### src/rtl/tiny_cpu_pkg.sv
// Shared encodings for the tiny accumulator-style CPU: FSM states, opcodes,
// ALU function codes and the instruction byte layout.
package tiny_cpu_pkg;

  typedef logic [1:0] state_t;

  localparam state_t S_IDLE  = 2'd0;
  localparam state_t S_FETCH = 2'd1;
  localparam state_t S_EXEC  = 2'd2;
  localparam state_t S_HALT  = 2'd3;

  localparam logic [1:0] OP_LD  = 2'b00;
  localparam logic [1:0] OP_ST  = 2'b01;
  localparam logic [1:0] OP_ALU = 2'b10;
  localparam logic [1:0] OP_JZ  = 2'b11;

  localparam logic [1:0] F_ADD = 2'b00;
  localparam logic [1:0] F_SUB = 2'b01;
  localparam logic [1:0] F_AND = 2'b10;
  localparam logic [1:0] F_XOR = 2'b11;

  localparam logic [7:0] INSTR_HALT = 8'hFF;

  // imm4 shares bits [3:0] with rb/func; decoders pick whichever view applies.
  typedef struct packed {
    logic [1:0] op;
    logic [1:0] ra;
    logic [1:0] rb;
    logic [1:0] func;
  } instr_t;

endpackage

### src/rtl/tiny_cpu_alu.sv
// Combinational 4-function ALU; all results wrap modulo 2^DW.
module tiny_cpu_alu
  import tiny_cpu_pkg::*;
#(
  parameter int DW = 8
) (
  input  logic [DW-1:0] a,
  input  logic [DW-1:0] b,
  input  logic [1:0]    func,
  output logic [DW-1:0] y
);

  always_comb begin
    y = '0;
    unique case (func)
      F_ADD:   y = a + b;
      F_SUB:   y = a - b;
      F_AND:   y = a & b;
      F_XOR:   y = a ^ b;
      default: y = '0;
    endcase
  end

endmodule

### src/rtl/tiny_cpu_core_p.sv
// Two-cycle FETCH/EXEC CPU with a 4-entry register file, unified program/data
// memory, program-load port and a memory-mapped output register.
module tiny_cpu_core_p
  import tiny_cpu_pkg::*;
#(
  parameter int DW        = 8,
  parameter int MEM_AW    = 5,
  parameter int DATA_BASE = 16,
  parameter int OUT_ADDR  = 15
) (
  input  logic              clk,
  input  logic              rst_n,
  input  logic              run,
  input  logic              prog_we,
  input  logic [MEM_AW-1:0] prog_addr,
  input  logic [DW-1:0]     prog_wdata,
  input  logic [1:0]        dbg_sel,
  output logic [DW-1:0]     dbg_rdata,
  output logic [7:0]        pc,
  output logic              halted,
  output logic              busy,
  output logic [DW-1:0]     out_data,
  output logic              out_valid
);

  localparam int DEPTH = 1 << MEM_AW;

  state_t            state;
  logic [7:0]        pc_q;
  logic [7:0]        instr_q;
  logic [DW-1:0]     regs [4];
  logic [DW-1:0]     mem  [DEPTH];

  instr_t            ins;
  logic [3:0]        imm;
  logic [MEM_AW-1:0] data_addr;
  logic [MEM_AW-1:0] fetch_addr;
  logic [DW-1:0]     fetch_word;
  logic [DW-1:0]     alu_y;
  logic              is_halt;
  logic              jz_taken;

  assign ins        = instr_t'(instr_q);
  assign imm        = instr_q[3:0];
  assign data_addr  = MEM_AW'(DATA_BASE) + MEM_AW'(imm);
  // pc is 8 bits; the fetch address wraps modulo the memory depth.
  assign fetch_addr = MEM_AW'(pc_q);
  assign fetch_word = mem[fetch_addr];
  assign is_halt    = (instr_q == INSTR_HALT);
  assign jz_taken   = (regs[ins.ra] == '0);

  tiny_cpu_alu #(.DW(DW)) u_alu (
    .a    (regs[ins.ra]),
    .b    (regs[ins.rb]),
    .func (ins.func),
    .y    (alu_y)
  );

  always_ff @(posedge clk or negedge rst_n) begin
    if (!rst_n) begin
      state     <= S_IDLE;
      pc_q      <= '0;
      instr_q   <= '0;
      out_data  <= '0;
      out_valid <= 1'b0;
      for (int i = 0; i < 4; i++) regs[i] <= '0;
      for (int i = 0; i < DEPTH; i++) mem[i] <= '0;
    end else begin
      out_valid <= 1'b0;
      case (state)
        S_IDLE: begin
          if (prog_we) mem[prog_addr] <= prog_wdata;
          if (run) state <= S_FETCH;
        end
        S_FETCH: begin
          instr_q <= fetch_word[7:0];
          state   <= S_EXEC;
        end
        S_EXEC: begin
          // HALT wins over JZ r3,15, which shares the same byte.
          if (is_halt) begin
            state <= S_HALT;
          end else begin
            state <= run ? S_FETCH : S_IDLE;
            pc_q  <= pc_q + 8'd1;
            case (ins.op)
              OP_LD:  regs[ins.ra] <= mem[data_addr];
              OP_ST: begin
                mem[data_addr] <= regs[ins.ra];
                if (imm == 4'(OUT_ADDR)) begin
                  out_data  <= regs[ins.ra];
                  out_valid <= 1'b1;
                end
              end
              OP_ALU: regs[ins.ra] <= alu_y;
              default: if (jz_taken) pc_q <= {4'b0, imm};
            endcase
          end
        end
        default: begin
          if (!run) begin
            state <= S_IDLE;
            pc_q  <= '0;
          end
        end
      endcase
    end
  end

  assign dbg_rdata = regs[dbg_sel];
  assign pc        = pc_q;
  assign halted    = (state == S_HALT);
  assign busy      = (state == S_FETCH) || (state == S_EXEC);

endmodule

### config.mk
export PLATFORM = ihp-sg13g2
export DESIGN_NAME = tiny_cpu_core_p
export DESIGN_NICKNAME = d
export VERILOG_FILES = /design/src/rtl/tiny_cpu_pkg.sv /design/src/rtl/tiny_cpu_alu.sv /design/src/rtl/tiny_cpu_core_p.sv
export SDC_FILE = /design/constraint.sdc
export NUM_CORES = 1
export LEC_CHECK = 0
export ABC_AREA = 1
export BUFFER_PORTS_ARGS = -buffer_cell sg13g2_buf_4
export CORE_MARGIN = 20
export CORE_UTILIZATION = 55
export DETAILED_ROUTE_END_ITERATION = 10
export PLACE_DENSITY = 0.74
export RECOVER_POWER = 25
export SETUP_SLACK_MARGIN = 0.5
export SLEW_MARGIN = 20
export SYNTH_ARGS = -nofsm -noshare
export SYNTH_HDL_FRONTEND = slang
export SYNTH_SLANG_ARGS = --single-unit
### constraint.sdc
create_clock -name clk -period 2.95 [get_ports clk]
set_input_delay 0.295 -clock clk [delete_from_list [all_inputs] [get_ports clk]]
set_output_delay 0.295 -clock clk [all_outputs]
set_load 0.005 [all_outputs]
### Word-level counts from Yosys, hierarchy flattened

Index checks and enable logic that the tools add are counted.

* add/subtract/negate cells: 4
* $lt $le $gt $ge: 9
* equality and inequality tests: 16
* muxes and demuxes: 45
* bitwise gates (word level): 10
* reduce and logical (&&, ||, !) cells: 17

Operators by type and width (number)
* 2-to-1 mux 256 bit: 3
* bitwise mux 256 bit: 2
* case mux 256 bit (2 select lines): 1
* 2-to-1 mux 8 bit: 17
* binary-select mux 8 bit (select 5 bit): 2
* demux 8 bit (select 5 bit): 2
* bitwise mux 32 bit: 2
* case mux 32 bit (2 select lines): 1
* binary-select mux 8 bit (select 2 bit): 3
* case mux 8 bit (4 select lines): 1
* greater-or-equal comparator 6 bit, second input constant: 3
* NOT 5 -> 6 bit: 3
* demux 8 bit (select 2 bit): 1
* case mux 8 bit (2 select lines): 1
* less-than comparator 6 x 1 -> 1 bit, second input constant: 2
* equality test 2 bit, second input constant: 5
* greater-or-equal comparator 3 bit, second input constant: 3
* NOT 2 -> 3 bit: 3
* adder 8 x 1 -> 8 bit, second input constant: 1
* adder 8 bit: 1
* AND 8 bit: 1
* equality test 8 bit, second input constant: 1
* zero test 8 bit: 1
* AND reduction 4 bit: 2
* other kinds (21): 39

* register bits after elaboration: 315
* word-level logic and storage cells: 142

### Logic depth before layout (Yosys ltp)

Gate-level depths: netlist of run 1.

* depth in word-level cells: 10
* mapped depth: 25
* depth with buffers taken out: 23

### Hierarchy

A second synthesis of run 1 with hierarchy kept.

* cell total of the unflattened synthesis: 2363
* area total of the unflattened synthesis: 34853.5 um^2

Modules (own cells, without submodules)
* tiny_cpu_core_p: times used 1, cells an instance 2250, area an instance 33770.4 um^2, sequential area each 15431.5 um^2
* tiny_cpu_alu: times used 1, cells an instance 113, area an instance 1083.1 um^2, sequential area each 0.0 um^2

### Least setup slack after synthesis of run 1

No wires, ideal clock.

* kind: reg2reg
* start: register instr_q[3] (netlist: ins[3])
* end: register regs[31] (netlist name)
* library setup time: 0.116 ns
* data arrival time: 1.695 ns
* slack: 1.139 ns
* cell stages (with the launch flop): 23
* cells stage by stage: dfrbpq_1 buf_16 nor2_2 buf_8 nand2_2 nand2_1 nor2_2 nand2_2 o21ai_1 xor2_1 xnor2_1 nand2_2 nand2_2 nand2_2 nand2_2 nand2_2 nand2_2 nand2_2 nand3_1 nand3_1 nand2_2 nand2_2 nand2_2

* cells in the longest elaborated chain, start to end: 8
* elaborated cells on any way between the ends: 20
* those cells by class: add/sub: 3; eq/ne: 1; mux: 10; bitwise: 5; reduce/logical: 1

RTL lines
* from (decl): RTL line tiny_cpu_core_p.sv:30 `logic [7:0] instr_q;`
* from (signal assigned): RTL line tiny_cpu_core_p.sv:76 `instr_q <= fetch_word[7:0];`
* NOT 2 -> 3 bit (not written as such): RTL line tiny_cpu_core_p.sv:54 `.b (regs[ins.rb]),`
* binary-select mux 8 bit (select 2 bit): RTL line tiny_cpu_core_p.sv:54
* 2-to-1 mux 8 bit (not written as such) (2 in a row): RTL line tiny_cpu_core_p.sv:54
* subtractor 8 bit (tied with other cells): RTL line tiny_cpu_alu.sv:17 `F_SUB: y = a - b;`
* case mux 8 bit (4 select lines): RTL line tiny_cpu_alu.sv:15 `unique case (func)`
* bitwise mux 32 bit: RTL line tiny_cpu_core_p.sv:95 `OP_ALU: regs[ins.ra] <= alu_y;`
* case mux 32 bit (2 select lines): RTL line tiny_cpu_core_p.sv:86 `case (ins.op)`
* to (signal, indexed assignment): RTL line tiny_cpu_core_p.sv:87 `OP_LD: regs[ins.ra] <= mem[data_addr];`
* to (signal, indexed assignment): RTL line tiny_cpu_core_p.sv:95
* to (decl): RTL line tiny_cpu_core_p.sv:31 `logic [DW-1:0] regs [4];`

Several ways; a longest one is shown, not always the timed one. The select of a mux whose other input is x is not followed.
A chain may end at the register's enable or synchronous reset.

### Final worst setup path of run 1

* start: register instr_q[3] (netlist: ins[3])
* end: register regs[22] (netlist name)

Same word-level chain as after synthesis.

==> impl_metrics.ini, run 1 <==
[route]
drc_errors = 0
wl_metal3_um = 37600
num_vias = 18000
drt-metal2-wl_um = 34700
dr_wl_metal4_um = 8120
top_layer_used = Metal5
drt-wirelength-per-cell_um = 32.9
drtPass1Iterations = 5
vias_per_cell = 7.35
ant_nets = 0
drtIter0Drc = 1668
totalWireLength_um = 80800

[clock_network]
cts_buffers = 49
cts_tree = done
cts-root-buf = buf_8
cts_sinks = 315
clk_pin_slew_ps = 30
clock_path_buffers = 3
post-cts-setup-buffers = 0
htreeDepth = 3
clkLatencyLatePin_ps = 310

[sta]
fin_setup_tns_ps = 0
drv_fanout = 0
layout_setup_ws_ps = 707
rsz0062_at_grt = no
finalSetupViolCount = 0
finalCritPeriodShare_pct = 76.0
post-route-min-period_ps = 2240
final.setup_skew_ps = 9.13
drv_slew = 0
worst_slew_pin_slew_ps = 694
max-slew-margin-rel_pct = 72.3
max_freq_mhz = 446
hold_viol_final = 0

[floorplanning]
fp.dieW_um = 284
num_rows = 63
taps = 0
start_util_pct = 56.4
fp.dieH_um = 284
pin_count = 46
core_um2 = 58100
fp.dieArea_um2 = 80700

[critical_path]
setup.worst_path.end_class = flip-flop
r2r_slack_ps = 710
critPathMaxStageDelay_ps = 260
reg2reg_to = regs[22]
reg2reg_depth = 19
cp.required_ps = 3140
critPathArrivalTime_ps = 2430
cp-start-kind = flip-flop
cp_common_cell = nand2_2
crit_type = flip-flop to flip-flop
path_max_fanout = 8
path_buf_inv = 1
rr_startpoint = ins[3]
worstPathCellList = nor2_2, buf_1, nand2_2, nand2_1, nor2_2, nand2_2, o21ai_1, xor2_1, xnor2_1, nand2_2, nand2_2, nand2_2, nand2_2, nand2_2, nand2_2, o21ai_1, o21ai_1, nand3_1, nand2_1
slowest_stage = dfrbpq_2
crit_family = simple AND/OR/NAND/NOR gates

[power]
p_comb_share_pct = 29.1
power_frac_clock_pct = 23.6
p_sw_uw = 4480
switching_share_pct = 30.7
power.internal_uw = 10100
p_leak_uw = 1.59
vdd_ir_drop_max_mv = 10.0
seq_power_share_pct = 47.3
p_per_area_nw_per_um2 = 409

[hold_path]
hp-class = input port to flip-flop
min_from = run
holdPathEnd = state[0]
hold_depth = 2

[synthesis]
ys_seq_area_share_pct = 47.1
yosysWarningCount = 1
syn_area_um2 = 32800
netlist_instances = 2297
ys_ff_latch = 315
syn_avg_cell_area_um2 = 14.3
synth_cell_types = 33
synth_fp_nets = 2316

[global_route]
antenna_found_initial = 0
grt_start_max_net_pins = 9
grt-ovfl-total = 0
grt.total_usage_pct = 12.8
grt_pass1_vias = 17000
grt_pass1_wl_um = 122000

[placement]
place_ws_ps = 661
port_buffers = 45
place.gp.congestion = 0.562
dp_hpwl_um = 62600
placed_cells = 2404

[final_layout]
fin_cells = 2454
areaGrowthSynthToFinish_pct = 8.95
drive_gt1_share_pct = 5.91
num-nets-final = 2474
num_antenna_cells = 0

[job]
maxCapViolations = 0

[outcome]
status = complete, no violations
[worst max path at each step]
| stage | depth (start not counted) | start | slack [ps] | to |
|---|---|---|---|---|
| after floorplan | 22 | ins[3] | 1140 | regs[31] |
| after global placement | 19 | ins[3] | 740 | regs[14] |
| final | 19 | ins[3] | 710 | regs[22] |
| after detailed placement | 19 | ins[3] | 660 | regs[6] |
| after CTS | 19 | ins[3] | 650 | regs[22] |
| after global routing | 20 | ins[3] | 520 | regs[30] |
[sequential cells by signal (all words and copies together) (netlist names)]
name,cells
out_valid,1
regs,32
state,2
mem,256
pc,8
out_data,8
ins,8
[synthesized netlist by cell type, drive strengths merged]
| master | number | area, um^2 |
|---|---|---|
| mux2 | 8 | 145 |
| nand2b | 89 | 807 |
| and2 | 5 | 45.4 |
| nor3 | 20 | 181 |
| xnor2 | 10 | 145 |
| and3 | 8 | 102 |
| nor4 | 7 | 87.1 |
| nor2b | 22 | 200 |
| a21o | 3 | 38.1 |
| xor2 | 3 | 43.5 |
| nor2 | 71 | 541 |
| nand3b | 6 | 76.2 |
| dfrbpq | 315 | 15400 |
| a22oi | 247 | 2680 |
| o21ai | 351 | 3180 |
| inv | 120 | 719 |
| nand4 | 1 | 10.9 |
| nand3 | 209 | 1900 |
| nand2 | 433 | 3250 |
| a221oi | 3 | 43.5 |
| buf | 253 | 2100 |
| a21oi | 113 | 1030 |
[through the flow]
stage                     hold slack, ps  util, %  power, uW  cell area [um^2]
final                                184     61.5      14600             35700
after global routing                 155     61.5      15100             35700
after CTS                            152     61.5      14500             35700
after detailed placement             278     57.9      11000             33600
after global placement               275     57.9      10900             33600
after floorplan                      266        -       9700             32800
[per-layer routing]
metal	GRT usage, %	vias up
Metal5	0.132	-
Metal4	1.43	55
Metal3	21.5	1196
Metal2	29.1	8315
Metal1	-	8472
[power by group through the flow]
stage | Combinational (uW) | Sequential (uW) | Clock [uW]
2_1_floorplan | 2930 | 6780 | 0
3_3_place_gp | 3990 | 6930 | 0
3_5_place_dp | 4100 | 6940 | 0
4_1_cts | 4130 | 6900 | 3450
5_1_grt | 4600 | 6950 | 3600
6_report | 4240 | 6900 | 3450
[worst register-to-register path: stages (launching register included)]
cell      delay, ps
dfrbpq_2        260
nor2_2          120
buf_1           180
nand2_2          50
nand2_1          70
nor2_2          100
nand2_2          70
o21ai_1         160
xor2_1          170
xnor2_1         180
nand2_2          80
nand2_2          50
nand2_2          50
nand2_2          50
nand2_2          50
nand2_2          50
o21ai_1          60
o21ai_1         190
nand3_1         110
nand2_1          50
[layout make-up]
type / count / area, um^2
timing repair buffer: 360 / 2960
multi-input combinational: 1609 / 14500
sequential: 315 / 15400
clock buffer: 50 / 2070
fill: 3029 / 22400
inverter: 120 / 719
[cell families (layout without fill, tap and decap cells)]
| logic type | Yosys count | count (layout) | synth area share [%] |
|---|---|---|---|
| AO/OA/AOI/OAI | 717 | 717 | 21.3 |
| multiplexers | 8 | 8 | 0.443 |
| flip-flops | 315 | 315 | 47.1 |
| buffers and inverters | 373 | 530 | 8.62 |
| AND/OR/NAND/NOR | 871 | 871 | 22.0 |
| XOR/XNOR | 13 | 13 | 0.576 |
[placed cells by master, fill, tap and decap left out, drive strengths merged, types with 7 or more instances in the layout]
cell type | synthesis | routed
nand2 | 433 | 433
buf | 253 | 400
o21ai | 351 | 351
dfrbpq | 315 | 315
a22oi | 247 | 247
nand3 | 209 | 209
inv | 120 | 120
a21oi | 113 | 113
nand2b | 89 | 89
nor2 | 71 | 71
nor2b | 22 | 22
nor3 | 20 | 20
xnor2 | 10 | 10
dlygate4sd2 | 0 | 10
mux2 | 8 | 8
and3 | 8 | 8
nor4 | 7 | 7
[what timing repair did]
action	CTS	global route
hold buffers	0	0
hold endpoints to repair	0	0
resized for setup	0	2
setup endpoints to repair	0	8
No activity file was read; power rests on OpenSTA's default activity.
==> run 2: changes to the inputs <==
Clock period 2.95 ns to 2.3 ns, I/O delays scaled along.
==> run 2 against run 1 <==
Net effect:
- worst setup slack worse by 450 ps
- critical path type unchanged
- fmax up 9.6%
- core utilization grew 1.7 points
- combinational power rose by 47%
- total power grew 34%
- clock-buffer cell count unchanged
- flip-flop and latch count did not move
- sequential power up 28%
- global-route usage up 0.30 points
- clock skew up 3.9 ps
- register-to-register slack got worse by 450 ps
- routed wire length up 3.2%
==> impl_metrics.ini, run 2 (synthesized netlist as in run 1, its figures left out) <==
[final_layout]
areaGrowthSynthToFinish_pct = 12.0
drive_gt1_share_pct = 9.40
num_antenna_cells = 0
layout_commonest_cell = nand2_1
largest_register_ffs = 256
final_cell_mix = nand2_1, o21ai_1, buf_1
fillers = 2986
num-nets-final = 2562
largest_registers = mem (256), regs (32)
fin_cells = 2542
top_register = mem

[critical_path]
reg2reg_depth = 19
cp.required_ps = 2490
rr_startpoint = ins[3]
crit_family = simple AND/OR/NAND/NOR gates
crit_type = flip-flop to flip-flop
worstPathCellList = nand2_2, buf_1, o21ai_1, nor2_2, nand2_2, inv_2, nand3_1, nand2_1, xnor2_1, xnor2_1, nand2_2, nand2_2, nand2_2, nand2_2, o21ai_1, o21ai_1, buf_2, nand3_1, nand2_1
critPathMaxStageDelay_ps = 260
r2r_slack_ps = 250
setup.worst_path.end_class = flip-flop
path_max_fanout = 7
cp_common_cell = nand2_2
path_buf_inv = 3
crit_start = ins[3]
cp-start-kind = flip-flop
reg2reg_to = regs[30]
slowest_stage = dfrbpq_2
critPathArrivalTime_ps = 2240

[route]
vias_per_cell = 7.28
num_vias = 18500
wl_metal3_um = 37500
drt-metal2-wl_um = 36800
drtPass1Iterations = 5
drt-wirelength-per-cell_um = 32.8
totalWireLength_um = 83400
drc_errors = 0
dr_wl_metal4_um = 8460
drtIter0Drc = 1667
ant_nets = 0

[power]
p_leak_uw = 1.54
vdd_ir_drop_max_mv = 15.3
p_per_area_nw_per_um2 = 533

[sta]
drv_fanout = 0
post-route-min-period_ps = 2050
max_freq_mhz = 489
hold_viol_final = 0
worst_slew_pin_slew_ps = 463
max-slew-margin-rel_pct = 81.5
finalCritPeriodShare_pct = 88.9
fin_setup_tns_ps = 0
finalSetupViolCount = 0
drv_slew = 0
final.setup_skew_ps = 13.0
rsz0062_at_grt = yes

[clock_network]
clkLatencyLatePin_ps = 320
cts_buffers = 49
cts_tree = done
clk_pin_slew_ps = 30
cts-root-buf = buf_8
cts_sinks = 315
htreeDepth = 3
clock_path_buffers = 3

[job]
maxCapViolations = 0

[floorplanning]
taps = 0
fp.dieH_um = 284
num_rows = 63
start_util_pct = 56.4
fp.dieArea_um2 = 80700
core_um2 = 58100
pin_count = 46
fp.dieW_um = 284

[hold_path]
holdPathEnd = state[0]
hold_depth = 2
min_from = run
hp-class = input port to flip-flop

[placement]
dp_hpwl_um = 63100
placed_cells = 2426
place.gp.congestion = 0.558
port_buffers = 45

[global_route]
grt_start_max_net_pins = 9
grt_pass1_wl_um = 124000
grt-ovfl-total = 0
antenna_found_initial = 0
grt.total_usage_pct = 13.1
grt_pass1_vias = 17300

[outcome]
status = complete, no violations
-- run 2: layout make-up --
class / instances / area [um^2] / area share [%]
clock buffer: 50 / 2070 / 5.65
sequential: 315 / 15400 / 42.1
inverter: 120 / 733 / 2.00
timing repair buffer: 448 / 3810 / 10.4
multi-input combinational: 1609 / 14600 / 39.9
-- run 2: where the power goes --
group | total (uW) | internal, uW | switching, uW
clock | 4460 | 2870 | 1590
combinational | 6240 | 2180 | 4070
sequential | 8860 | 8420 | 436
total | 19600 | 13500 | 6090
-- run 2: what timing repair did --
action	4_1_cts	5_1_grt
pin swaps	33	33
setup endpoints to repair	80	147
hold buffers	0	0
setup buffers	38	28
resized for setup	27	39
gates cloned	0	0
-- run 2: through the flow --
stage	worst slack, ps	total power [uW]	hold slack (ps)	cell area, um^2	utilization (%)
final	254	19600	138	36700	63.2
after floorplan	499	12400	266	32800	-
after global routing	120	20300	98.7	36700	63.2
after detailed placement	205	14200	279	33900	58.3
after CTS	322	19000	104	36400	62.6
after global placement	336	14100	275	33900	58.3
-- run 2: worst max path at each step --
| stage | endpoint | slack (ps) | depth (start not counted) |
|---|---|---|---|
| 2_1_floorplan | regs[15] | 500 | 22 |
| 3_3_place_gp | pc[7] | 340 | 13 |
| 3_5_place_dp | regs[14] | 210 | 15 |
| 4_1_cts | regs[14] | 320 | 16 |
| 5_1_grt | regs[30] | 120 | 19 |
| 6_report | regs[30] | 250 | 19 |
-- run 2: routing by layer --
| metal | vias to the layer above | share of wire, % | global-route usage (%) |
|---|---|---|---|
| Metal2 | 8605 | 44 | 30.8 |
| Metal4 | 57 | 10 | 1.23 |
| Metal5 | - | 0.74 | 0.225 |
| Metal1 | 8641 | - | - |
| Metal3 | 1203 | 45 | 21.3 |
